Note: the PDK is modified. The flow below ran on IHP SG13G2 with a modified .lib file, in which the cells' delays, pin capacitances and power were randomly rescaled. The results are therefore not those of the original IHP SG13G2. The other PDK files (.lef, .gds, wire RC) are unchanged.

==> config.mk <==
export PLATFORM = ihp-sg13g2
export DESIGN_NAME = keypad_scanner_flat
export DESIGN_NICKNAME = d
export VERILOG_FILES = /design/src/rtl/keypad_scanner_if.sv /design/src/rtl/keypad_scanner.sv /design/src/flat_wrapper.sv
export SDC_FILE = /design/constraint.sdc
export NUM_CORES = 1
export LEC_CHECK = 0
export BUFFER_PORTS_ARGS = -buffer_cell sg13g2_buf_2
export CAP_MARGIN = 10
export CELL_PAD_IN_SITES_DETAIL_PLACEMENT = 1
export CELL_PAD_IN_SITES_GLOBAL_PLACEMENT = 1
export CORE_MARGIN = 25
export CORE_UTILIZATION = 30
export DETAILED_ROUTE_END_ITERATION = 12
export LIB_FILES = /design/modified/sg13g2_stdcell_typ_1p20V_25C.lib
export PLACE_DENSITY = 0.61
export SYNTH_ARGS = -nofsm -noshare
export SYNTH_HDL_FRONTEND = slang
export SYNTH_SLANG_ARGS = --single-unit
==> constraint.sdc <==
create_clock -name clk -period 1.9 [get_ports clk]
set_input_delay 0.095 -clock clk [delete_from_list [all_inputs] [get_ports clk]]
set_output_delay 0.095 -clock clk [all_outputs]
set_load 0.1 [all_outputs]
==> src/rtl/keypad_scanner_if.sv <==
// keypad_scanner_if: digit/operator/equals handshake from the keypad scanner to the calculator controller
interface keypad_scanner_if;
  logic [3:0] keypad_input;
  logic       read_input;
  logic [2:0] operator_input;
  logic       equal_input;
  logic       clear_pulse;
  modport master(output keypad_input, read_input, operator_input, equal_input, clear_pulse);
  modport slave(input keypad_input, read_input, operator_input, equal_input, clear_pulse);
endinterface

==> src/rtl/keypad_scanner.sv <==
// keypad_scanner: 4x4 active-low matrix scan, debounce and key decode; KEYPAD_REPEAT_EN adds digit auto-repeat
module keypad_scanner #(
  parameter int SCAN_DIV     = 1000,
  parameter int DEBOUNCE_CNT = 4,
  parameter int REPEAT_SCANS = 64
) (
  input  logic             clk,
  input  logic             nRST,
  input  logic [3:0]       col_n,
  output logic [3:0]       row_n,
  keypad_scanner_if.master kp
);
  localparam int CW = $clog2(SCAN_DIV);
  localparam int SW = $clog2(DEBOUNCE_CNT + 1);
  localparam int RW = $clog2(REPEAT_SCANS + 1);
`ifdef KEYPAD_REPEAT_EN
  localparam bit REP_EN = 1'b1;
`else
  localparam bit REP_EN = 1'b0;
`endif
  localparam logic [1:0] K_NONE = 2'd0, K_VALID = 2'd1, K_MULTI = 2'd2;
  typedef enum logic [1:0] {IDLE, CONFIRM, HELD, RELEASE} state_t;
  logic [3:0] col_s1_q, col_s1_d, col_s2_q, col_s2_d, row_n_q, row_n_d;
  logic [CW-1:0] cnt_q, cnt_d;
  logic [1:0] row_q, row_d, acc_n_q, acc_n_d, seen, kind;
  logic [3:0] acc_idx_q, acc_idx_d, idx, key_q, key_d, digit;
  logic [5:0] code_q, code_d, prev_q, prev_d;
  logic eval_q, eval_d, last, hit, stable, act, is_digit, op_key;
  logic [SW-1:0] stab_q, stab_d, stab_n;
  logic [RW-1:0] rep_q, rep_d;
  state_t st_q, st_d;
  logic [3:0] keypad_q, keypad_d;
  logic [2:0] op_latch_q, op_latch_d, operator_q, operator_d;
  logic read_q, read_d, equal_q, equal_d, clear_q, clear_d;
  // row rotation, column synchronizer and assembly of one code per full scan
  always_comb begin
    col_s1_d = col_n;
    col_s2_d = col_s1_q;
    last = cnt_q == CW'(SCAN_DIV - 1);
    cnt_d = last ? '0 : cnt_q + 1'b1;
    row_d = last ? row_q + 2'd1 : row_q;
    row_n_d = last ? {row_n_q[2:0], row_n_q[3]} : row_n_q;
    seen = acc_n_q;
    idx = acc_idx_q;
    for (int i = 0; i < 4; i++)
      if (!col_s2_q[i]) begin
        seen = (seen == 2'd2) ? 2'd2 : seen + 2'd1;
        idx = {row_q, 2'(i)};
      end
    eval_d = last && row_q == 2'd3;
    acc_n_d = eval_d ? 2'd0 : last ? seen : acc_n_q;
    acc_idx_d = last ? idx : acc_idx_q;
    code_d = !eval_d ? code_q : (seen == 2'd0) ? {K_NONE, 4'd0} : (seen == 2'd1) ? {K_VALID, idx} : {K_MULTI, 4'd0};
  end
  // stability counter, press FSM and key actions; the FSM advances only on the cycle after a scan completes
  always_comb begin
    kind = code_q[5:4];
    hit = kind == K_VALID && code_q[3:0] == key_q;
    stab_n = (kind == K_MULTI) ? '0 : (code_q != prev_q) ? SW'(1) : (stab_q == SW'(DEBOUNCE_CNT)) ? stab_q : stab_q + 1'b1;
    stable = stab_n == SW'(DEBOUNCE_CNT);
    stab_d = eval_q ? stab_n : stab_q;
    prev_d = eval_q ? code_q : prev_q;
    is_digit = key_q[1:0] != 2'd3 && key_q != 4'd12 && key_q != 4'd14;
    digit = (key_q == 4'd13) ? 4'd0 : 4'(key_q[3:2]) * 4'd3 + 4'(key_q[1:0]) + 4'd1;
    st_d = st_q;
    key_d = key_q;
    rep_d = rep_q;
    act = 1'b0;
    if (eval_q)
      case (st_q)
        IDLE: if (kind == K_VALID) begin st_d = CONFIRM; key_d = code_q[3:0]; end
        CONFIRM: begin
          st_d = !hit ? IDLE : stable ? HELD : CONFIRM;
          act = hit && stable;
          rep_d = '0;
        end
        HELD: begin
          st_d = hit ? HELD : RELEASE;
          act = REP_EN && hit && is_digit && rep_q == RW'(REPEAT_SCANS - 1);
          rep_d = (REP_EN && hit && is_digit && rep_q != RW'(REPEAT_SCANS - 1)) ? rep_q + 1'b1 : '0;
        end
        RELEASE: st_d = hit ? HELD : (kind == K_NONE && stable) ? IDLE : RELEASE;
        default: st_d = IDLE;
      endcase
    op_key = act && key_q[1:0] == 2'd3 && key_q[3:2] != 2'd3;
    read_d = act && is_digit;
    clear_d = act && key_q == 4'd12;
    keypad_d = read_d ? digit : clear_d ? 4'd0 : keypad_q;
    equal_d = (read_d || clear_d) ? 1'b0 : (act && key_q == 4'd14) ? 1'b1 : equal_q;
    op_latch_d = (clear_d || (read_d && equal_q)) ? 3'd0 : op_key ? 3'(key_q[3:2]) + 3'd2 : op_latch_q;
    operator_d = (act && key_q == 4'd15) ? 3'd1 : op_latch_d;
  end
  // all state and registered outputs
  always_ff @(posedge clk or negedge nRST)
    if (!nRST) begin
      col_s1_q <= 4'hF;
      col_s2_q <= 4'hF;
      row_n_q <= 4'b1110;
      cnt_q <= '0;
      row_q <= 2'd0;
      acc_n_q <= 2'd0;
      acc_idx_q <= 4'd0;
      code_q <= 6'd0;
      prev_q <= 6'd0;
      eval_q <= 1'b0;
      stab_q <= '0;
      rep_q <= '0;
      st_q <= IDLE;
      key_q <= 4'd0;
      keypad_q <= 4'd0;
      read_q <= 1'b0;
      op_latch_q <= 3'd0;
      operator_q <= 3'd0;
      equal_q <= 1'b0;
      clear_q <= 1'b0;
    end else begin
      col_s1_q <= col_s1_d;
      col_s2_q <= col_s2_d;
      row_n_q <= row_n_d;
      cnt_q <= cnt_d;
      row_q <= row_d;
      acc_n_q <= acc_n_d;
      acc_idx_q <= acc_idx_d;
      code_q <= code_d;
      prev_q <= prev_d;
      eval_q <= eval_d;
      stab_q <= stab_d;
      rep_q <= rep_d;
      st_q <= st_d;
      key_q <= key_d;
      keypad_q <= keypad_d;
      read_q <= read_d;
      op_latch_q <= op_latch_d;
      operator_q <= operator_d;
      equal_q <= equal_d;
      clear_q <= clear_d;
    end
  assign row_n = row_n_q;
  assign kp.keypad_input = keypad_q;
  assign kp.read_input = read_q;
  assign kp.operator_input = operator_q;
  assign kp.equal_input = equal_q;
  assign kp.clear_pulse = clear_q;
endmodule

==> src/flat_wrapper.sv <==
// flat-port wrapper written by rule: the top's interface ports become plain ports
module keypad_scanner_flat 
#(
  parameter int SCAN_DIV     = 1000,
  parameter int DEBOUNCE_CNT = 4,
  parameter int REPEAT_SCANS = 64
)
  (clk, nRST, col_n, row_n, kp_keypad_input, kp_read_input, kp_operator_input, kp_equal_input, kp_clear_pulse);
  keypad_scanner_if kp_i ();
  input  logic clk;
  input  logic nRST;
  input  logic [3:0] col_n;
  output logic [3:0] row_n;
  output wire logic [$bits(kp_i.keypad_input)-1:0] kp_keypad_input;
  output wire logic [$bits(kp_i.read_input)-1:0] kp_read_input;
  output wire logic [$bits(kp_i.operator_input)-1:0] kp_operator_input;
  output wire logic [$bits(kp_i.equal_input)-1:0] kp_equal_input;
  output wire logic [$bits(kp_i.clear_pulse)-1:0] kp_clear_pulse;
  assign kp_keypad_input = kp_i.keypad_input;
  assign kp_read_input = kp_i.read_input;
  assign kp_operator_input = kp_i.operator_input;
  assign kp_equal_input = kp_i.equal_input;
  assign kp_clear_pulse = kp_i.clear_pulse;
  keypad_scanner #(.SCAN_DIV(SCAN_DIV), .DEBOUNCE_CNT(DEBOUNCE_CNT), .REPEAT_SCANS(REPEAT_SCANS)) u_core (.clk(clk), .nRST(nRST), .col_n(col_n), .row_n(row_n), .kp(kp_i));
endmodule
==> ihp-sg13g2_excerpts/config.mk <==
# Excerpt of ihp-sg13g2/config.mk
# A value set with ?= is a default, which the design's own settings replace.
export DONT_USE_CELLS += \
sg13g2_lgcp_1 \
sg13g2_sighold \
sg13g2_slgcp_1 \
sg13g2_dfrbp_2
export IO_PLACER_V ?= Metal2
export IO_PLACER_H ?= Metal3
export CORE_MARGIN ?= 17.5
export PLACE_DENSITY ?= 0.65
export MIN_ROUTING_LAYER    ?= Metal2
export MAX_ROUTING_LAYER    ?= Metal5
==> ihp-sg13g2_excerpts/tech.lef <==
# Excerpt of ihp-sg13g2/lef/sg13g2_tech.lef
LAYER Metal2
  TYPE ROUTING ;
  DIRECTION VERTICAL ;
  PITCH 0.48 ;
  WIDTH 0.20 ;
END Metal2
LAYER Metal3
  TYPE ROUTING ;
  DIRECTION HORIZONTAL ;
  PITCH 0.42 ;
  WIDTH 0.20 ;
END Metal3
LAYER Metal4
  TYPE ROUTING ;
  DIRECTION VERTICAL ;
  PITCH 0.48 ;
  WIDTH 0.20 ;
END Metal4
LAYER Metal5
  TYPE ROUTING ;
  DIRECTION HORIZONTAL ;
  PITCH 0.42 ;
  WIDTH 0.20 ;
END Metal5
# Excerpt of ihp-sg13g2/lef/sg13g2_stdcell.lef
SITE CoreSite
  CLASS CORE ;
  SIZE 0.48 BY 3.78 ;
END CoreSite
==> ihp-sg13g2_excerpts/setRC.tcl <==
# Excerpt of ihp-sg13g2/setRC.tcl
# kohm/um and pF/um, for estimates until the routed wires are extracted.
set_layer_rc -layer Metal2 -resistance 2.53519E-03 -capacitance 1.69121E-04
set_layer_rc -layer Metal3 -resistance 1.54329E-03 -capacitance 1.82832E-04
set_layer_rc -layer Metal4 -resistance 6.31424E-04 -capacitance 1.66454E-04
set_layer_rc -layer Metal5 -resistance 6.84051E-04 -capacitance 8.57431E-05
set_wire_rc -signal -resistance 2.07259E-03 -capacitance 1.73072E-04
set_wire_rc -clock -resistance 2.48603E-03 -capacitance 1.44812E-04
==> ihp-sg13g2_excerpts/modified/cells.lib <==
/* Modified .lib (not the original IHP SG13G2 values) */
/* Excerpt of the modified library that the flow read. It holds, for a selection of cell families,
   the type with the most total area after synthesis of run 1. It also covers part of the worst
   setup path after synthesis of run 1. Delay tables are given for some arcs of that path, cut to
   the rows and columns near its slews and loads. Where several tables fit an arc's edges, the
   slowest sets its delay; tables that set no delay on this path are left out. The other tables are
   samples, cut to their first index points. Other cells, attributes and tables are omitted. */
/* /design/modified/sg13g2_stdcell_typ_1p20V_25C.lib (modified) */
library (sg13g2_stdcell_typ_1p20V_25C) {
  delay_model : table_lookup;
  capacitive_load_unit (1,pf);
  leakage_power_unit : "1pW";
  time_unit : "1ns";
  voltage_unit : "1V";
  nom_voltage : 1.2;
  power_lut_template (POWER_7x7ds1) {
    variable_1 : input_transition_time;
    variable_2 : total_output_net_capacitance;
  }
  lu_table_template (TIMING_DELAY_7x7ds1) {
    variable_1 : input_net_transition;
    variable_2 : total_output_net_capacitance;
  }
  power_lut_template (passive_POWER_7x1ds1) {
    variable_1 : input_transition_time;
  }
  cell (sg13g2_a21o_1) {
    area : 12.7008;
    cell_leakage_power : 183.623;
    pin (X) {
      direction : "output";
      function : "((A1*A2)+B1)";
      max_capacitance : 0.3;
      timing () {
        related_pin : "B1";
        timing_sense : positive_unate;
        timing_type : combinational;
        when : "(A1 * !A2)";
        cell_fall (TIMING_DELAY_7x7ds1) {
          index_1 ("0.0966, 0.174");
          index_2 ("0.001, 0.0234");
          values ( \
            "0.215688, 0.330062", \
            "0.257238, 0.374285" \
          );
        }
      }
    }
    pin (A1) {
      direction : "input";
      capacitance : 0.00282628;
    }
    pin (A2) {
      direction : "input";
      capacitance : 0.00291963;
    }
    pin (B1) {
      direction : "input";
      capacitance : 0.0027369;
    }
  }
  cell (sg13g2_a21oi_1) {
    area : 9.072;
    pin (Y) {
      direction : "output";
      function : "!((A1*A2)+B1)";
      max_capacitance : 0.3;
      timing () {
        related_pin : "A2";
        timing_sense : negative_unate;
        timing_type : combinational;
        cell_fall (TIMING_DELAY_7x7ds1) {
          index_1 ("0.0966, 0.174");
          index_2 ("0.001, 0.0234, 0.039");
          values ( \
            "0.127644, 0.309026, 0.422618", \
            "0.160962, 0.365944, 0.484109" \
          );
        }
      }
    }
    pin (A1) {
      direction : "input";
      capacitance : 0.00313448;
    }
    pin (A2) {
      direction : "input";
      capacitance : 0.00317147;
    }
    pin (B1) {
      direction : "input";
      capacitance : 0.00299342;
    }
  }
  cell (sg13g2_a22oi_1) {
    area : 10.8486;
    pin (Y) {
      direction : "output";
      function : "!((A1*A2)+(B1*B2))";
      max_capacitance : 0.3;
      timing () {
        related_pin : "B1";
        timing_sense : negative_unate;
        timing_type : combinational;
        when : "(A1 * !A2)";
        cell_fall (TIMING_DELAY_7x7ds1) {
          index_1 ("0.0966, 0.174");
          index_2 ("0.001, 0.0234");
          values ( \
            "0.11453, 0.298804", \
            "0.142119, 0.354387" \
          );
        }
      }
    }
    pin (A1) {
      direction : "input";
      capacitance : 0.00322775;
    }
    pin (A2) {
      direction : "input";
      capacitance : 0.00321952;
    }
    pin (B1) {
      direction : "input";
      capacitance : 0.00315938;
    }
    pin (B2) {
      direction : "input";
      capacitance : 0.00313601;
    }
  }
  cell (sg13g2_and2_1) {
    area : 9.072;
    cell_leakage_power : 154.123;
    pin (X) {
      direction : "output";
      function : "(A*B)";
      max_capacitance : 0.3;
      timing () {
        related_pin : "A";
        timing_sense : positive_unate;
        timing_type : combinational;
        cell_rise (TIMING_DELAY_7x7ds1) {
          index_1 ("0.0186, 0.0966");
          index_2 ("0.001, 0.0234, 0.039");
          values ( \
            "0.105413, 0.21478, 0.284268", \
            "0.156595, 0.26751, 0.336876" \
          );
        }
      }
    }
    pin (A) {
      direction : "input";
      capacitance : 0.00251713;
    }
    pin (B) {
      direction : "input";
      capacitance : 0.00251076;
    }
  }
  cell (sg13g2_buf_4) {
    area : 14.5152;
    cell_leakage_power : 489.163;
    pin (X) {
      direction : "output";
      function : "A";
      max_capacitance : 1.2;
      timing () {
        related_pin : "A";
        timing_sense : positive_unate;
        timing_type : combinational;
        cell_rise (TIMING_DELAY_7x7ds1) {
          index_1 ("0.0186, 0.0966, 0.174");
          index_2 ("0.001, 0.0936");
          values ( \
            "0.0850352, 0.175766", \
            "0.135074, 0.227225", \
            "0.170483, 0.265601" \
          );
        }
      }
    }
    pin (A) {
      direction : "input";
      capacitance : 0.00348002;
    }
  }
  cell (sg13g2_dfrbpq_1) {
    area : 48.9888;
    cell_leakage_power : 454.359;
    pin (Q) {
      direction : "output";
      function : "IQ";
      max_capacitance : 0.3;
      timing () {
        related_pin : "CLK";
        timing_sense : non_unate;
        timing_type : rising_edge;
        cell_rise (TIMING_DELAY_7x7ds1) {
          index_1 ("0.0186, 0.0966");
          index_2 ("0.108, 0.18");
          values ( \
            "0.720929, 1.03563", \
            "0.780942, 1.09584" \
          );
        }
      }
    }
    pin (CLK) {
      direction : "input";
      capacitance : 0.00296356;
      internal_power () {
        rise_power (passive_POWER_7x1ds1) {
          index_1 ("0.0186, 0.0966");
          values ( \
            "0.0130352, 0.0125794" \
          );
        }
      }
    }
    pin (D) {
      direction : "input";
      capacitance : 0.00151899;
    }
    pin (RESET_B) {
      direction : "input";
      capacitance : 0.00544273;
    }
    ff (IQ,IQN) {
      clear : "RESET_B'";
      clocked_on : "CLK";
      next_state : "D";
    }
  }
  cell (sg13g2_inv_1) {
    area : 5.4432;
    cell_leakage_power : 78.124;
    pin (Y) {
      direction : "output";
      function : "!(A)";
      max_capacitance : 0.3;
      timing () {
        related_pin : "A";
        timing_sense : negative_unate;
        timing_type : combinational;
        cell_fall (TIMING_DELAY_7x7ds1) {
          index_1 ("0.6408, 1.263");
          index_2 ("0.001, 0.0234, 0.039");
          values ( \
            "0.153573, 0.517251, 0.6612", \
            "0.198871, 0.711327, 0.917237" \
          );
        }
      }
    }
    pin (A) {
      direction : "input";
      capacitance : 0.00263805;
    }
  }
  cell (sg13g2_mux2_1) {
    area : 18.144;
    cell_leakage_power : 298.07;
    pin (X) {
      direction : "output";
      function : "(!S*A0)+(S*A1)";
      max_capacitance : 0.3;
      timing () {
        related_pin : "A0";
        timing_sense : positive_unate;
        timing_type : combinational;
        cell_rise (TIMING_DELAY_7x7ds1) {
          index_1 ("0.0186, 0.0966");
          index_2 ("0.001, 0.0234");
          values ( \
            "0.0824283, 0.156109", \
            "0.119481, 0.193509" \
          );
        }
      }
      internal_power () {
        related_pin : "S";
        rise_power (POWER_7x7ds1) {
          index_1 ("0.0186, 0.0966, 0.174");
          index_2 ("0.001, 0.0234");
          values ( \
            "0.0102568, 0.0106868", \
            "0.0101535, 0.0105618", \
            "0.0101183, 0.0104465" \
          );
        }
      }
    }
    pin (A0) {
      direction : "input";
      capacitance : 0.00319763;
    }
    pin (A1) {
      direction : "input";
      capacitance : 0.0033173;
    }
    pin (S) {
      direction : "input";
      capacitance : 0.00580786;
    }
  }
  cell (sg13g2_nand2_1) {
    area : 7.2576;
    cell_leakage_power : 87.7452;
    pin (Y) {
      direction : "output";
      function : "!(A*B)";
      max_capacitance : 0.3;
      timing () {
        related_pin : "B";
        timing_sense : negative_unate;
        timing_type : combinational;
        cell_rise (TIMING_DELAY_7x7ds1) {
          index_1 ("0.174, 0.3294");
          index_2 ("0.001, 0.0234, 0.039");
          values ( \
            "0.0916537, 0.233659, 0.30226", \
            "0.116832, 0.309068, 0.394764" \
          );
        }
      }
    }
    pin (A) {
      direction : "input";
      capacitance : 0.00285707;
    }
    pin (B) {
      direction : "input";
      capacitance : 0.00294834;
    }
  }
  cell (sg13g2_nor2_1) {
    area : 7.2576;
    cell_leakage_power : 87.8989;
    pin (Y) {
      direction : "output";
      function : "!(A+B)";
      max_capacitance : 0.3;
      timing () {
        related_pin : "A";
        timing_sense : negative_unate;
        timing_type : combinational;
        cell_rise (TIMING_DELAY_7x7ds1) {
          index_1 ("0.0186, 0.0966, 0.174");
          index_2 ("0.001, 0.0234, 0.039");
          values ( \
            "0.0654387, 0.269751, 0.409806", \
            "0.102353, 0.318302, 0.458829", \
            "0.12241, 0.360666, 0.502985" \
          );
        }
      }
    }
    pin (A) {
      direction : "input";
      capacitance : 0.0035576;
    }
    pin (B) {
      direction : "input";
      capacitance : 0.0034153;
    }
  }
  cell (sg13g2_o21ai_1) {
    area : 9.072;
    cell_leakage_power : 145.636;
    pin (Y) {
      direction : "output";
      function : "!((A1+A2)*B1)";
      max_capacitance : 0.3;
      timing () {
        related_pin : "B1";
        timing_sense : negative_unate;
        timing_type : combinational;
        when : "(!A1 * A2)";
        cell_rise (TIMING_DELAY_7x7ds1) {
          index_1 ("0.174, 0.3294");
          index_2 ("0.001, 0.0234, 0.039");
          values ( \
            "0.114398, 0.335713, 0.441489", \
            "0.14687, 0.442084, 0.570836" \
          );
        }
      }
      internal_power () {
        related_pin : "B1";
        rise_power (POWER_7x7ds1) {
          index_1 ("0.0186, 0.0966");
          index_2 ("0.001, 0.0234, 0.039");
          values ( \
            "0.00279635, 0.00364434, 0.00363175", \
            "0.00254311, 0.00325461, 0.00331896" \
          );
        }
      }
    }
    pin (A1) {
      direction : "input";
      capacitance : 0.00397843;
    }
    pin (A2) {
      direction : "input";
      capacitance : 0.00394191;
    }
    pin (B1) {
      direction : "input";
      capacitance : 0.00378736;
    }
  }
  cell (sg13g2_or2_1) {
    area : 9.072;
    cell_leakage_power : 82.7244;
    pin (X) {
      direction : "output";
      function : "(A+B)";
      max_capacitance : 0.3;
      timing () {
        related_pin : "A";
        timing_sense : positive_unate;
        timing_type : combinational;
        cell_rise (TIMING_DELAY_7x7ds1) {
          index_1 ("0.0186, 0.0966");
          index_2 ("0.001, 0.0234");
          values ( \
            "0.0918777, 0.199416", \
            "0.152455, 0.260846" \
          );
        }
      }
    }
    pin (A) {
      direction : "input";
      capacitance : 0.00261688;
    }
    pin (B) {
      direction : "input";
      capacitance : 0.00243495;
    }
  }
  cell (sg13g2_xnor2_1) {
    area : 14.5152;
    cell_leakage_power : 167.5;
    pin (Y) {
      direction : "output";
      function : "!(A^B)";
      max_capacitance : 0.3;
      timing () {
        related_pin : "A";
        timing_sense : non_unate;
        timing_type : combinational;
        cell_rise (TIMING_DELAY_7x7ds1) {
          index_1 ("0.0186, 0.0966");
          index_2 ("0.001, 0.0234");
          values ( \
            "0.0897536, 0.307585", \
            "0.135197, 0.360662" \
          );
        }
      }
    }
    pin (A) {
      direction : "input";
      capacitance : 0.0069148;
    }
    pin (B) {
      direction : "input";
      capacitance : 0.00625862;
    }
  }
}
Results with the modified .lib:
### Word-level counts from Yosys, hierarchy flattened

Index checks and enable logic that the tools add are counted.
W data, S select, Z words.

| storage, ports and cells | value |
|---|---|
| output and inout bits | 14 |
| flip-flop bits (word level) | 65 |
| logic and storage cells | 116 |
| input port bits | 6 |

| operators by class | value |
|---|---|
| reductions and logical operators | 23 |
| $mul | 1 |
| equality and inequality tests | 26 |
| add/subtract/negate cells | 10 |
| multiplexer cells | 37 |

Operator list:

| cell | number |
|---|---|
| $mux W2 | 15 |
| $mux W4 | 7 |
| $eq A2 B2 Y1 const B | 9 |
| $mux W3 | 6 |
| $eq A4 B4 Y1 const B | 4 |
| $logic_and A1 B1 Y1 | 13 |
| $mux W6 | 2 |
| $add A10 B1 Y10 const B | 1 |
| $add A2 B1 Y2 const B | 5 |
| $eq A10 B10 Y1 const B | 1 |
| $mux W10 | 1 |
| $ne A4 B4 Y1 const B | 2 |
| $pmux W2 S4 | 1 |
| $eq A2 B1 Y1 const B | 3 |
| $eq A3 B3 Y1 const B | 2 |
| $logic_not A2 Y1 | 3 |
| $ne A6 B6 Y1 | 1 |
| $reduce_bool A2 Y1 | 3 |
| $mux W1 | 5 |
| $add A4 B1 Y4 const B | 1 |
| $add A4 B2 Y4 | 1 |
| $eq A4 B4 Y1 | 1 |
| $mul A2 B2 Y4 const B | 1 |
| $ne A2 B2 Y1 const B | 2 |
| 6 further kinds | 7 |

### Longest topological paths before layout

Gate-level depths: netlist of run 1.

| logic depth | value |
|---|---|
| depth after elaboration | 15 |
| mapped depth | 9 |
| gate-level depth less buffers | 6 |

### Least setup slack after synthesis of run 1

OpenSTA, ideal clock, no wires.

| timing path | value |
|---|---|
| path kind | reg-to-reg |
| start | register u_core.equal_q, in the netlist u_core.kp.equal_input |
| end | register u_core.op_latch_q[0] |
| slack | -0.272 ns |
| path buffers | 0 |
| clock period less this slack | 2.172 ns |
| stages on the path, launching flop included | 7 |
| arrival | 1.973 ns |
| setup time | 0.200 ns |
| required time | 1.700 ns |
| cells stage by stage | dfrbpq_1 -> inv_1 -> o21ai_1 -> a22oi_1 -> nand2_1 -> a21oi_1 -> a21o_1 |

| between the ends | value |
|---|---|
| cells in the longest elaborated chain, start to end | 3 |

Ends and longest elaborated chain:

| element | line | source |
|---|---|---|
| from (decl) | keypad_scanner.sv:34 | `logic read_q, read_d, equal_q, equal_d, clear_q, clear_d;` |
| from (signal assigned) | keypad_scanner.sv:135 | `equal_q <= equal_d;` |
| $logic_and A1 B1 Y1 | keypad_scanner.sv:90 | `op_latch_d = (clear_d \|\| (read_d && equal_q)) ? 3'd0 : op_key ? 3'(key_q[3:2]) + 3'd2 : op_latch_q;` |
| $logic_or A1 B1 Y1 | keypad_scanner.sv:90 |  |
| $mux W3 | keypad_scanner.sv:90 |  |
| named net u_core.op_latch_d[0] | keypad_scanner.sv:33 | `logic [2:0] op_latch_q, op_latch_d, operator_q, operator_d;` |
| to (signal assigned) | keypad_scanner.sv:133 | `op_latch_q <= op_latch_d;` |
| to (decl) | keypad_scanner.sv:33 |  |

The timed path passes the listed nets, and every way through them passes these cells.
A chain may end at the register's enable or synchronous reset.

### Worst setup path after layout of run 1

| timing path | value |
|---|---|
| start | register u_core.code_q[0] |
| end | register u_core.op_latch_q[0] |

| between the ends | value |
|---|---|
| cells in the longest elaborated chain, start to end | 11 |
| elaborated cells on any way between the ends | 17 |
| those cells by class | eq/ne (3); mux (6); reduce/logical (8) |

Ends and longest elaborated chain:

| element | line | source |
|---|---|---|
| from (decl) | keypad_scanner.sv:27 | `logic [5:0] code_q, code_d, prev_q, prev_d;` |
| from (signal assigned) | keypad_scanner.sv:124 | `code_q <= code_d;` |
| $ne A6 B6 Y1 | keypad_scanner.sv:59 | `stab_n = (kind == K_MULTI) ? '0 : (code_q != prev_q) ? SW'(1) : (stab_q == SW'(DEBOUNCE_CNT)) ? stab_q : stab_ ...` |
| $mux W3 (2 in a row) | keypad_scanner.sv:59 |  |
| $eq A3 B3 Y1 | keypad_scanner.sv:60 | `stable = stab_n == SW'(DEBOUNCE_CNT);` |
| $logic_and A1 B1 Y1 (*) | keypad_scanner.sv:74 | `act = hit && stable;` |
| $mux W1 (*) | keypad_scanner.sv:70 | `case (st_q)` |
| $mux W1 (*) | keypad_scanner.sv:69 | `if (eval_q)` |
| $logic_and A1 B1 Y1 (on tied branches) | keypad_scanner.sv:85, keypad_scanner.sv:86 |  |
| $logic_and A1 B1 Y1 (on tied branches) | keypad_scanner.sv:85, keypad_scanner.sv:90 |  |
| $mux W3 / $logic_or A1 B1 Y1 (equally long branches) | keypad_scanner.sv:90 |  |
| $mux W3 (*) | keypad_scanner.sv:90 |  |
| named net u_core.op_latch_d[0] | keypad_scanner.sv:33 |  |

The timed path passes the listed nets; every way through them passes the cells marked *.

### The excerpt's cells in the synthesized netlist of run 1

Instances and area:

| library cell | number | total area (µm²) |
|---|---|---|
| dfrbpq_1 | 65 | 3184.3 |
| o21ai_1 | 35 | 317.5 |
| mux2_1 | 15 | 272.2 |
| nand2_1 | 37 | 268.5 |
| xnor2_1 | 13 | 188.7 |
| nor2_1 | 24 | 174.2 |
| inv_1 | 22 | 119.8 |
| a21o_1 | 7 | 88.9 |
| buf_4 | 5 | 72.6 |
| a21oi_1 | 7 | 63.5 |
| or2_1 | 6 | 54.4 |
| a22oi_1 | 5 | 54.2 |
| and2_1 | 5 | 45.4 |
| types not in the excerpt (17) | 75 | 829.2 |
| total | 321 | 5733.3 |

### Cell delays on the worst setup path before layout of run 1

OpenSTA, ideal clock, no wires.

| launch | value |
|---|---|
| path kind | reg-to-reg |
| launch clock arrival | 0.0000 ns |

Arcs:

| library cell | timing arc | edge in and out | input transition (ns) | output load (pF) | arc delay (ns) | arrival at the output (ns) |
|---|---|---|---|---|---|---|
| dfrbpq_1 | CLK to Q | rise to rise | 0.0000 | 0.1088 | 0.7101 | 0.7101 |
| inv_1 | A to Y | rise to fall | 0.7039 | 0.0070 | 0.2598 | 0.9699 |
| o21ai_1 | B1 to Y | fall to rise | 0.2246 | 0.0033 | 0.1502 | 1.1201 |
| a22oi_1 | B1 to Y | rise to fall | 0.1605 | 0.0188 | 0.3025 | 1.4226 |
| nand2_1 | B to Y | fall to rise | 0.2666 | 0.0063 | 0.1472 | 1.5698 |
| a21oi_1 | A2 to Y | rise to fall | 0.1142 | 0.0053 | 0.1711 | 1.7408 |
| a21o_1 | B1 to X | fall to fall | 0.1214 | 0.0015 | 0.2317 | 1.9726 |

| end of the path | value |
|---|---|
| arrival | 1.9726 ns |
| required time | 1.7002 ns |
| slack | -0.2724 ns |

Results with the modified .lib:
==> impl_metrics.ini, run 1 <==
[synthesis]
yosys-top-cells-count = dfrbpq_1, nand2_1, o21ai_1
synth_cell_types = 30
ys_warn_count = 1
ys_seq_area_frac = 0.555
synth_seq_cells = 65
synth_area_leaders = dfrbpq_1, o21ai_1, mux2_1
syn_avg_cell_area_sq_um = 17.9
yosys.area.top_type = dfrbpq_1
synth_nets = 327
syn-cell-area_sq_um = 5730
synth_top_area_share = 0.555
syn_inst = 321
ys.flop_type = dfrbpq_1
yosysMostFrequentCell = dfrbpq_1

[critical_path]
cp_cell_sequence = xor2_1, nor4_2, nand4_1, buf_4, nor4_2, a21o_1, a21o_1
path_class = reg -> reg
end_kind = register
cp_num_buf_inv = 1
required_ns = 2.11
reg2reg_slack_ns = -0.22
rr_worst_depth = 7
r2r_start = u_core.code_q[0]
slowest_delay_ns = 0.32
worst_setup_path_start_kind = register
crit_path_max_fanout = 5
cpMaxStageDelayCell = dfrbpq_2
worstReg2RegEnd = u_core.op_latch_q[0]
path_delay_family = simple AND/OR/NAND/NOR gates
worstPathArrival_ns = 2.33

[power_and_ir_drop]
p_per_area_nw_per_um2 = 470
p_comb_frac = 0.017
leakagePower_nw = 689
swShare = 0.133
clkPwrFrac = 0.370
seqPwrFrac = 0.612
p_int_w = 0.00308
power.switching_w = 0.000472
ir_worst_vdd_mv = 4.56

[outcome]
run_status = complete, but fails checks
violations = max-fanout violations, negative setup slack

[sta]
rsz0062_at_grt = yes
max_freq_ghz = 0.471
post-route-period-util = 1.12
hold_viol = 0
timing.hold.ws_ns = 0.0751
tightest_slew_ns = 0.297
setup_slack_ns = -0.223
drv_slew = 0
setup_viol = 20
drv_fanout = 1
clock_skew_ns = 0.00357
relSlewSlack = 0.881
period_needed_ns = 2.12

[clocking]
clk_pin_slew_ns = 0.04
clock_sinks = 65
h-tree-depth = 4
cts_buffers = 17
clk_latency_ns = 0.40
cts_root_buf = buf_4
cts_buffer_depth = 2
cts_tree = done

[die]
fp.dieH_um = 188
initial_utilization = 0.306
placementRows = 36
die_w_um = 188
core_sq_um = 18700
n_tap_cell = 0
design.die.area_sq_um = 35400
io_pins = 20

[cells_and_area]
nets = 479
syn_to_final_growth_pct = 31.8
nFillCells = 1326
post-route-util = 0.403
layout-drive-gt1-share = 0.222
diodes = 0

[placement]
gp_congestion = 0.456
io_buffers = 19
dp_hpwl_um = 7590

[route]
vias = 2636
detail-route-antenna-nets = 0
post_drt_wl_per_cell_um = 21.9
wl_metal2_um = 6320
dr.first_iter.drc_count = 71
drc = 0
viasPerCell = 5.42
metal3_length_um = 4190
wirelength_um = 10600
drtPass1Iterations = 4
wl_metal4_um = 114

[global_route]
antenna_found_initial = 0
grt_pass1_vias = 2773
grt_max_degree = 17
grt_pass1_wl_um = 16900
grt_overflow_total = 0
grt_usage = 0.0408

[flow_run]
max_cap_viol_count = 0

[hold_path]
min_path_type = in -> async
-- how the worst max path moves through the flow --
stage	from	endpoint	slack [ns]	cells past startpoint
global placement	u_core.code_q[3]	u_core.kp.operator_input[0]	-0.21	8
finish	u_core.code_q[0]	u_core.op_latch_q[0]	-0.22	7
detailed placement	u_core.code_q[2]	u_core.kp.equal_input	-0.23	8
floorplan	u_core.key_q[0]	u_core.kp.keypad_input[0]	-0.12	9
CTS	u_core.code_q[2]	u_core.kp.keypad_input[0]	-0.22	8
global route	u_core.code_q[0]	u_core.kp.keypad_input[0]	-0.35	8
-- repair_timing --
| item | CTS | global route |
|---|---|---|
| hold buffers | 4 | 0 |
| endpoints found under the setup margin | 25 | 35 |
| setup buffers | 11 | 23 |
| hold endpoints to repair | 4 | 0 |
| pin swaps | 23 | 33 |
| resized for setup | 17 | 22 |
| cloned | 0 | 0 |
-- placed cells by master (no fill, tap or decap) --
master | synthesis | routed
buf_2 | 0 | 29
nand2_2 | 1 | 6
nand3_1 | 11 | 11
nand2b_1 | 9 | 9
or3_1 | 3 | 3
nand3b_1 | 2 | 2
inv_1 | 22 | 21
xnor2_1 | 13 | 13
a21oi_2 | 0 | 1
a21oi_1 | 7 | 6
and2_1 | 5 | 4
nor2b_1 | 4 | 3
or2_1 | 6 | 6
mux2_1 | 15 | 15
nor3_1 | 8 | 4
nand2_1 | 37 | 32
a221oi_1 | 1 | 1
nor2_2 | 1 | 2
a22oi_1 | 5 | 5
xor2_1 | 11 | 11
nor2b_2 | 0 | 1
dfrbpq_1 | 65 | 49
dfrbpq_2 | 0 | 16
nor4_2 | 2 | 5
o21ai_1 | 35 | 35
and2_2 | 0 | 1
inv_2 | 0 | 2
dlygate4sd3_1 | 0 | 4
nor2_1 | 24 | 23
nor4_1 | 6 | 3
buf_4 | 5 | 19
buf_8 | 1 | 20
nor3_2 | 2 | 6
buf_1 | 8 | 106
a21o_1 | 7 | 7
nand4_1 | 4 | 4
and3_1 | 1 | 1
-- registers in the layout, indices dropped and copies added (netlist names), 4 cells and up --
signal and flops:
u_core.col_s2_q 4, u_core.cnt_q 10, u_core.kp.keypad_input 4, u_core.col_s1_q 4, u_core.key_q 4, u_core.prev_q 6
u_core.acc_idx_q 4, u_core.row_n 4, u_core.code_q 6
-- logic make-up (layout without fill, tap and decap cells) --
kind of cell,after synthesis,in the layout,synth area share
flip-flops,65,65,0.555
AO/OA/AOI/OAI,55,55,0.0940
AND/OR/NAND/NOR,126,126,0.195
multiplexers,15,15,0.0475
XOR/XNOR,24,24,0.0608
buffers and inverters,36,201,0.0478
-- stage by stage --
stage	setup WS (ns)	instances	instance area (sq um)	total power [W]	setup TNS (ns)
2_1_floorplan	-0.122	321	5760	0.00222	-0.571
3_3_place_gp	-0.209	418	6490	0.00225	-2.10
3_5_place_dp	-0.231	420	6500	0.00226	-2.96
4_1_cts	-0.217	466	7320	0.00359	-2.69
5_1_grt	-0.349	486	7560	0.00366	-5.55
6_report	-0.223	486	7560	0.00355	-2.86
-- routing by layer --
metal   part of all wire  global-route usage  up-vias
Metal4             0.011                   0        0
Metal5                 0                   0        -
Metal3              0.39              0.0608       21
Metal1                 -                   -     1454
Metal2              0.60               0.108     1161
-- power by group through the flow --
stage / Sequential, W / Clock [W] / Combinational (W)
2_1_floorplan: 0.00220 / 0 / 0.0000179
3_3_place_gp: 0.00220 / 0 / 0.0000518
3_5_place_dp: 0.00220 / 0 / 0.0000542
4_1_cts: 0.00217 / 0.00135 / 0.0000610
5_1_grt: 0.00217 / 0.00141 / 0.0000689
6_report: 0.00218 / 0.00132 / 0.0000622
-- final cells by class --
class,count,area [sq um],share of cell area
repair buffers,147,1250,0.165
clock inverters,1,5.44,0.000720
inverters,22,123,0.0163
multi-input cells,220,2370,0.314
flip-flops and latches,65,3210,0.425
clock buffers,31,595,0.0788
Power figures use the tool's default switching activity.
==> run 2, diff against run 1 <==
- CORE_UTILIZATION: 30 -> 49
- PLACE_DENSITY: 0.61 -> 0.86
- clock period: 1.9 -> 2.1 ns (I/O delays scaled with it)
Results with the modified .lib:
==> run 2 against run 1 <==
Against the previous run: the flow still finishes with violations (max-fanout violations, negative setup slack); first-iteration DRC count grew to 3.1 times the previous value; final area is 3.7% lower; flip-flop and latch count stayed put; critical path type unchanged; largest power group unchanged.
==> impl_metrics.ini, run 2 (same netlist as run 1, synthesis figures left out) <==
[sta]
period_needed_ns = 2.30
timing.hold.ws_ns = 0.0319
relSlewSlack = 0.831
hold_viol = 0
setup_slack_ns = -0.205
finalSetupTns_ns = -1.66
rsz0062_at_grt = yes
drv_slew = 0
clock_skew_ns = 0.00823
tightest_slew_ns = 0.423
max_freq_ghz = 0.434
setup_viol = 18
drv_fanout = 1
post-route-period-util = 1.10

[die]
n_tap_cell = 0
placementRows = 28
initial_utilization = 0.504
core_sq_um = 11400
fp.dieH_um = 158
io_pins = 20
design.die.area_sq_um = 25000
die_w_um = 158

[global_route]
antenna_found_initial = 0
grt_overflow_total = 0
grt_usage = 0.0681
grt_pass1_wl_um = 18600
grt_max_degree = 17
grt_pass1_vias = 2752

[power_and_ir_drop]
ir_worst_vdd_mv = 3.20
clkPwrFrac = 0.376
p_comb_frac = 0.018
leakagePower_nw = 259
total_power_w = 0.00325
swShare = 0.138
seqPwrFrac = 0.606
power.switching_w = 0.000449
p_per_area_nw_per_um2 = 447
p_int_w = 0.00280

[critical_path]
cp_cell_sequence = xor2_1, nor4_2, nand4_1, buf_4, or2_1, buf_2, buf_8, nor3_2, or2_1
worstReg2RegEnd = u_core.kp.operator_input[0]
path_class = reg -> reg
worst_setup_path_start_kind = register
slowest_delay_ns = 0.34
crit_path_max_fanout = 6
reg2reg_slack_ns = -0.20
path_common_cell = or2_1
required_ns = 2.30
end_kind = register
rr_worst_depth = 9
r2r_start = u_core.code_q[0]
worstPathArrival_ns = 2.50
cpMaxStageDelayCell = dfrbpq_2

[route]
detail-route-antenna-nets = 0
dr.first_iter.drc_count = 218
drc = 0
post_drt_wl_per_cell_um = 30.0
drtPass1Iterations = 4
vias = 2900
viasPerCell = 6.39
wirelength_um = 13600

[clocking]
clk_pin_slew_ns = 0.04
cts_root_buf = buf_4
cts_tree = done
clock_sinks = 65
h-tree-depth = 4
cts_buffer_depth = 2
clk_latency_ns = 0.40
cts_buffers = 17

[cells_and_area]
top_regs = u_core.cnt_q x10, u_core.code_q x6, u_core.prev_q x6
top_register = u_core.cnt_q
mostFrequentLayoutCells = buf_1, dfrbpq_1, nand2_1, o21ai_1, buf_2
largest_reg_flops = 10
diodes = 0
nets = 447
layout_commonest_cell = buf_1
layout-drive-gt1-share = 0.209
post-route-util = 0.639
syn_to_final_growth_pct = 26.9

[placement]
dp_hpwl_um = 7580
dp_slack_ns = -0.154
io_buffers = 19
gp_congestion = 0.458

[hold_path]
min_path_type = in -> async

[outcome]
run_status = complete, but fails checks
violations = max-fanout violations, negative setup slack

[flow_run]
max_cap_viol_count = 0
run 2: cell count changes in the layout (fill, tap and decap cells not counted), sizes merged:
cell / delta
inv: -1
buf: -31
run 2: critical path: cells and delay by family, from the launching register on:
family | cells | cell delay [ns]
XOR/XNOR | 1 | 0.22
buffers and inverters | 3 | 0.41
AND/OR/NAND/NOR | 5 | 1.13
flip-flops | 1 | 0.34
run 2: worst max path at each step:
stage	start	end	slack, ns
final	u_core.code_q[0]	u_core.kp.operator_input[0]	-0.20
after global routing	u_core.prev_q[2]	u_core.kp.operator_input[0]	-0.38
after CTS	u_core.code_q[3]	u_core.kp.keypad_input[2]	-0.02
after detailed placement	u_core.code_q[0]	u_core.kp.keypad_input[1]	-0.15
after global placement	u_core.code_q[2]	u_core.kp.equal_input	0.01
after floorplan	u_core.code_q[0]	u_core.op_latch_q[0]	0.04
run 2: layer usage:
metal	GRT usage	wire [um]	vias up
Metal2	0.197	7870	1412
Metal3	0.0881	4870	96
Metal1	-	-	1390
Metal5	0	5	-
Metal4	0.000743	865	2
run 2: final cells by class:
type / count / area, sq um
Clock buffer: 32 / 610
Fill cell: 731 / 4100
Inverter: 22 / 123
Multi-Input combinational cell: 220 / 2370
Sequential cell: 65 / 3200
Timing Repair Buffer: 115 / 976
run 2: repair_timing:
action,in CTS,in global routing
gates resized for setup,12,22
gates cloned,0,0
setup buffers,6,25
endpoints found under the setup margin,18,31
hold endpoints to repair,4,0
pin swaps,15,30
hold buffers,4,0
run 2: metrics by stage:
step | instances | area, sq um
after global routing | 454 | 7280
final | 454 | 7280
after global placement | 388 | 6230
after CTS | 430 | 6990
after floorplan | 321 | 5740
after detailed placement | 388 | 6230
run 2: power by group through the flow:
stage / registers (W) / clock network [W] / logic, W
2_1_floorplan: 0.00199 / 0 / 0.0000162
3_3_place_gp: 0.00199 / 0 / 0.0000414
3_5_place_dp: 0.00199 / 0 / 0.0000437
4_1_cts: 0.00197 / 0.00122 / 0.0000501
5_1_grt: 0.00197 / 0.00130 / 0.0000644
6_report: 0.00197 / 0.00122 / 0.0000588
==> run 3, diff against run 2 <==
- HOLD_SLACK_MARGIN: not set -> 0.05
Results with the modified .lib:
==> run 3 against run 2 <==
Against the previous run: the run still ends with max-fanout violations, negative setup slack unresolved; flip-flop and latch count unchanged; fmax increased by 0.66%; sequential power about the same; final area increased by 0.22%; power increased by 0.13%; global-route usage about the same.
==> impl_metrics.ini, run 3 (same netlist as run 1, synthesis figures left out) <==
[outcome]
run_status = complete, but fails checks
violations = max-fanout violations, negative setup slack

[critical_path]
reg2reg_slack_ns = -0.19
rr_worst_depth = 9
end_kind = register
required_ns = 2.30
critPathLaunch = u_core.prev_q[2]
worstReg2RegEnd = u_core.kp.operator_input[0]
worstPathArrival_ns = 2.49
worst_setup_path_start_kind = register
r2r_start = u_core.prev_q[2]
crit_path_max_fanout = 6
path_class = reg -> reg

[route]
wl_metal2_um = 7920
post_drt_wl_per_cell_um = 30.3
drtPass1Iterations = 5
vias = 2915
wirelength_um = 13800
drc = 0
metal3_length_um = 4830
wl_metal4_um = 1030
viasPerCell = 6.41
dr.first_iter.drc_count = 178
detail-route-antenna-nets = 0

[clocking]
cts_buffer_depth = 2
cts_tree = done
clk_latency_ns = 0.40
cts_root_buf = buf_4
cts_buffers = 17
clk_pin_slew_ns = 0.04
clock_sinks = 65
h-tree-depth = 4

[power_and_ir_drop]
p_int_w = 0.00280
leakagePower_nw = 258
clkPwrFrac = 0.377
p_per_area_nw_per_um2 = 446
swShare = 0.139
power.switching_w = 0.000452
seqPwrFrac = 0.605
ir_worst_vdd_mv = 3.04
p_comb_frac = 0.019
total_power_w = 0.00326

[sta]
max_freq_ghz = 0.437
rsz0062_at_grt = yes
setup_slack_ns = -0.190
period_needed_ns = 2.29
drv_slew = 0
hold_viol = 0
timing.hold.ws_ns = 0.311
drv_fanout = 1
clock_skew_ns = 0.00719
tightest_slew_ns = 0.424
setup_viol = 17
post-route-period-util = 1.09
relSlewSlack = 0.831

[die]
io_pins = 20
placementRows = 28
design.die.area_sq_um = 25000
die_w_um = 158
n_tap_cell = 0
fp.dieH_um = 158
initial_utilization = 0.504
core_sq_um = 11400

[placement]
placed_area_sq_um = 6230
io_buffers = 19
gp_congestion = 0.458
dp_hpwl_um = 7580

[hold_path]
min_to = u_core.col_s1_q[3]
whs_path_depth = 3
min_path_type = in -> reg
hp-start = col_n[3]

[cells_and_area]
diodes = 0
regArea_sq_um = 3200
top_register = u_core.cnt_q
syn_to_final_growth_pct = 27.2
mostFrequentLayoutCells = buf_1, dfrbpq_1, nand2_1, o21ai_1, buf_2
largest_reg_flops = 10
nets = 448
layout-drive-gt1-share = 0.209
nFillCells = 728
finalInstanceArea_sq_um = 7290
multi_input_area_sq_um = 2370
layout_commonest_cell = buf_1
top_regs = u_core.cnt_q x10, u_core.code_q x6, u_core.prev_q x6

[global_route]
grt_usage = 0.0680
grt_max_degree = 17
grt_pass1_wl_um = 18600
grt_overflow_total = 0
antenna_found_initial = 0
grt_pass1_vias = 2746

[flow_run]
max_cap_viol_count = 0
## run 3: cell types whose count changed in the layout (fill, tap and decap cells not counted)
cell,delta
dlygate4sd3_1,+1
## run 3: per-stage QoR
| step | setup slack (ns) | util | instances | TNS [ns] |
|---|---|---|---|---|
| 2_1_floorplan | 0.0409 | - | 321 | 0 |
| 3_3_place_gp | 0.0111 | 0.547 | 388 | 0 |
| 3_5_place_dp | -0.154 | 0.547 | 388 | -0.999 |
| 4_1_cts | -0.0223 | 0.615 | 431 | -0.0450 |
| 5_1_grt | -0.384 | 0.641 | 455 | -4.95 |
| 6_report | -0.190 | 0.641 | 455 | -1.69 |
## run 3: worst max path at each step
stage | endpoint | slack [ns] | depth (start not counted)
2_1_floorplan | u_core.op_latch_q[0] | 0.04 | 7
3_3_place_gp | u_core.kp.equal_input | 0.01 | 8
3_5_place_dp | u_core.kp.keypad_input[1] | -0.15 | 8
4_1_cts | u_core.kp.keypad_input[2] | -0.02 | 8
5_1_grt | u_core.kp.operator_input[0] | -0.38 | 9
6_report | u_core.kp.operator_input[0] | -0.19 | 9
## run 3: power by group through the flow
stage	clock network, W	registers (W)	logic (W)
2_1_floorplan	0	0.00199	0.0000162
3_5_place_dp	0	0.00199	0.0000437
3_3_place_gp	0	0.00199	0.0000414
5_1_grt	0.00130	0.00197	0.0000658
4_1_cts	0.00122	0.00197	0.0000512
6_report	0.00123	0.00197	0.0000604
## run 3: what timing repair did
item                                    4_1_cts  5_1_grt
endpoints found under the setup margin       18       31
hold buffers                                  5        0
gates resized for setup                      12       22
hold endpoints to repair                      7        0
setup buffers                                 6       25
pin swaps                                    15       30
## run 3: worst max-delay path, cell delays in order (launching register included)
cell and delay [ns]:
dfrbpq_1 0.33, xor2_1 0.24, nor4_2 0.28, nand4_1 0.23
buf_4 0.17, or2_1 0.24, buf_2 0.15, buf_8 0.10
nor3_2 0.13, or2_1 0.21
## run 3: cell type report
class,count,area share
sequential,65,0.439
inverter,22,0.0169
timing repair buffer,116,0.136
clock buffer,32,0.0836
multi-input combinational,220,0.324
## run 3: layer usage
layer,up-vias,GRT usage,part of all wire
Metal1,1389,-,-
Metal2,1385,0.196,0.57
Metal3,139,0.0881,0.35
Metal4,2,0.000743,0.075
Metal5,-,0,0.00044
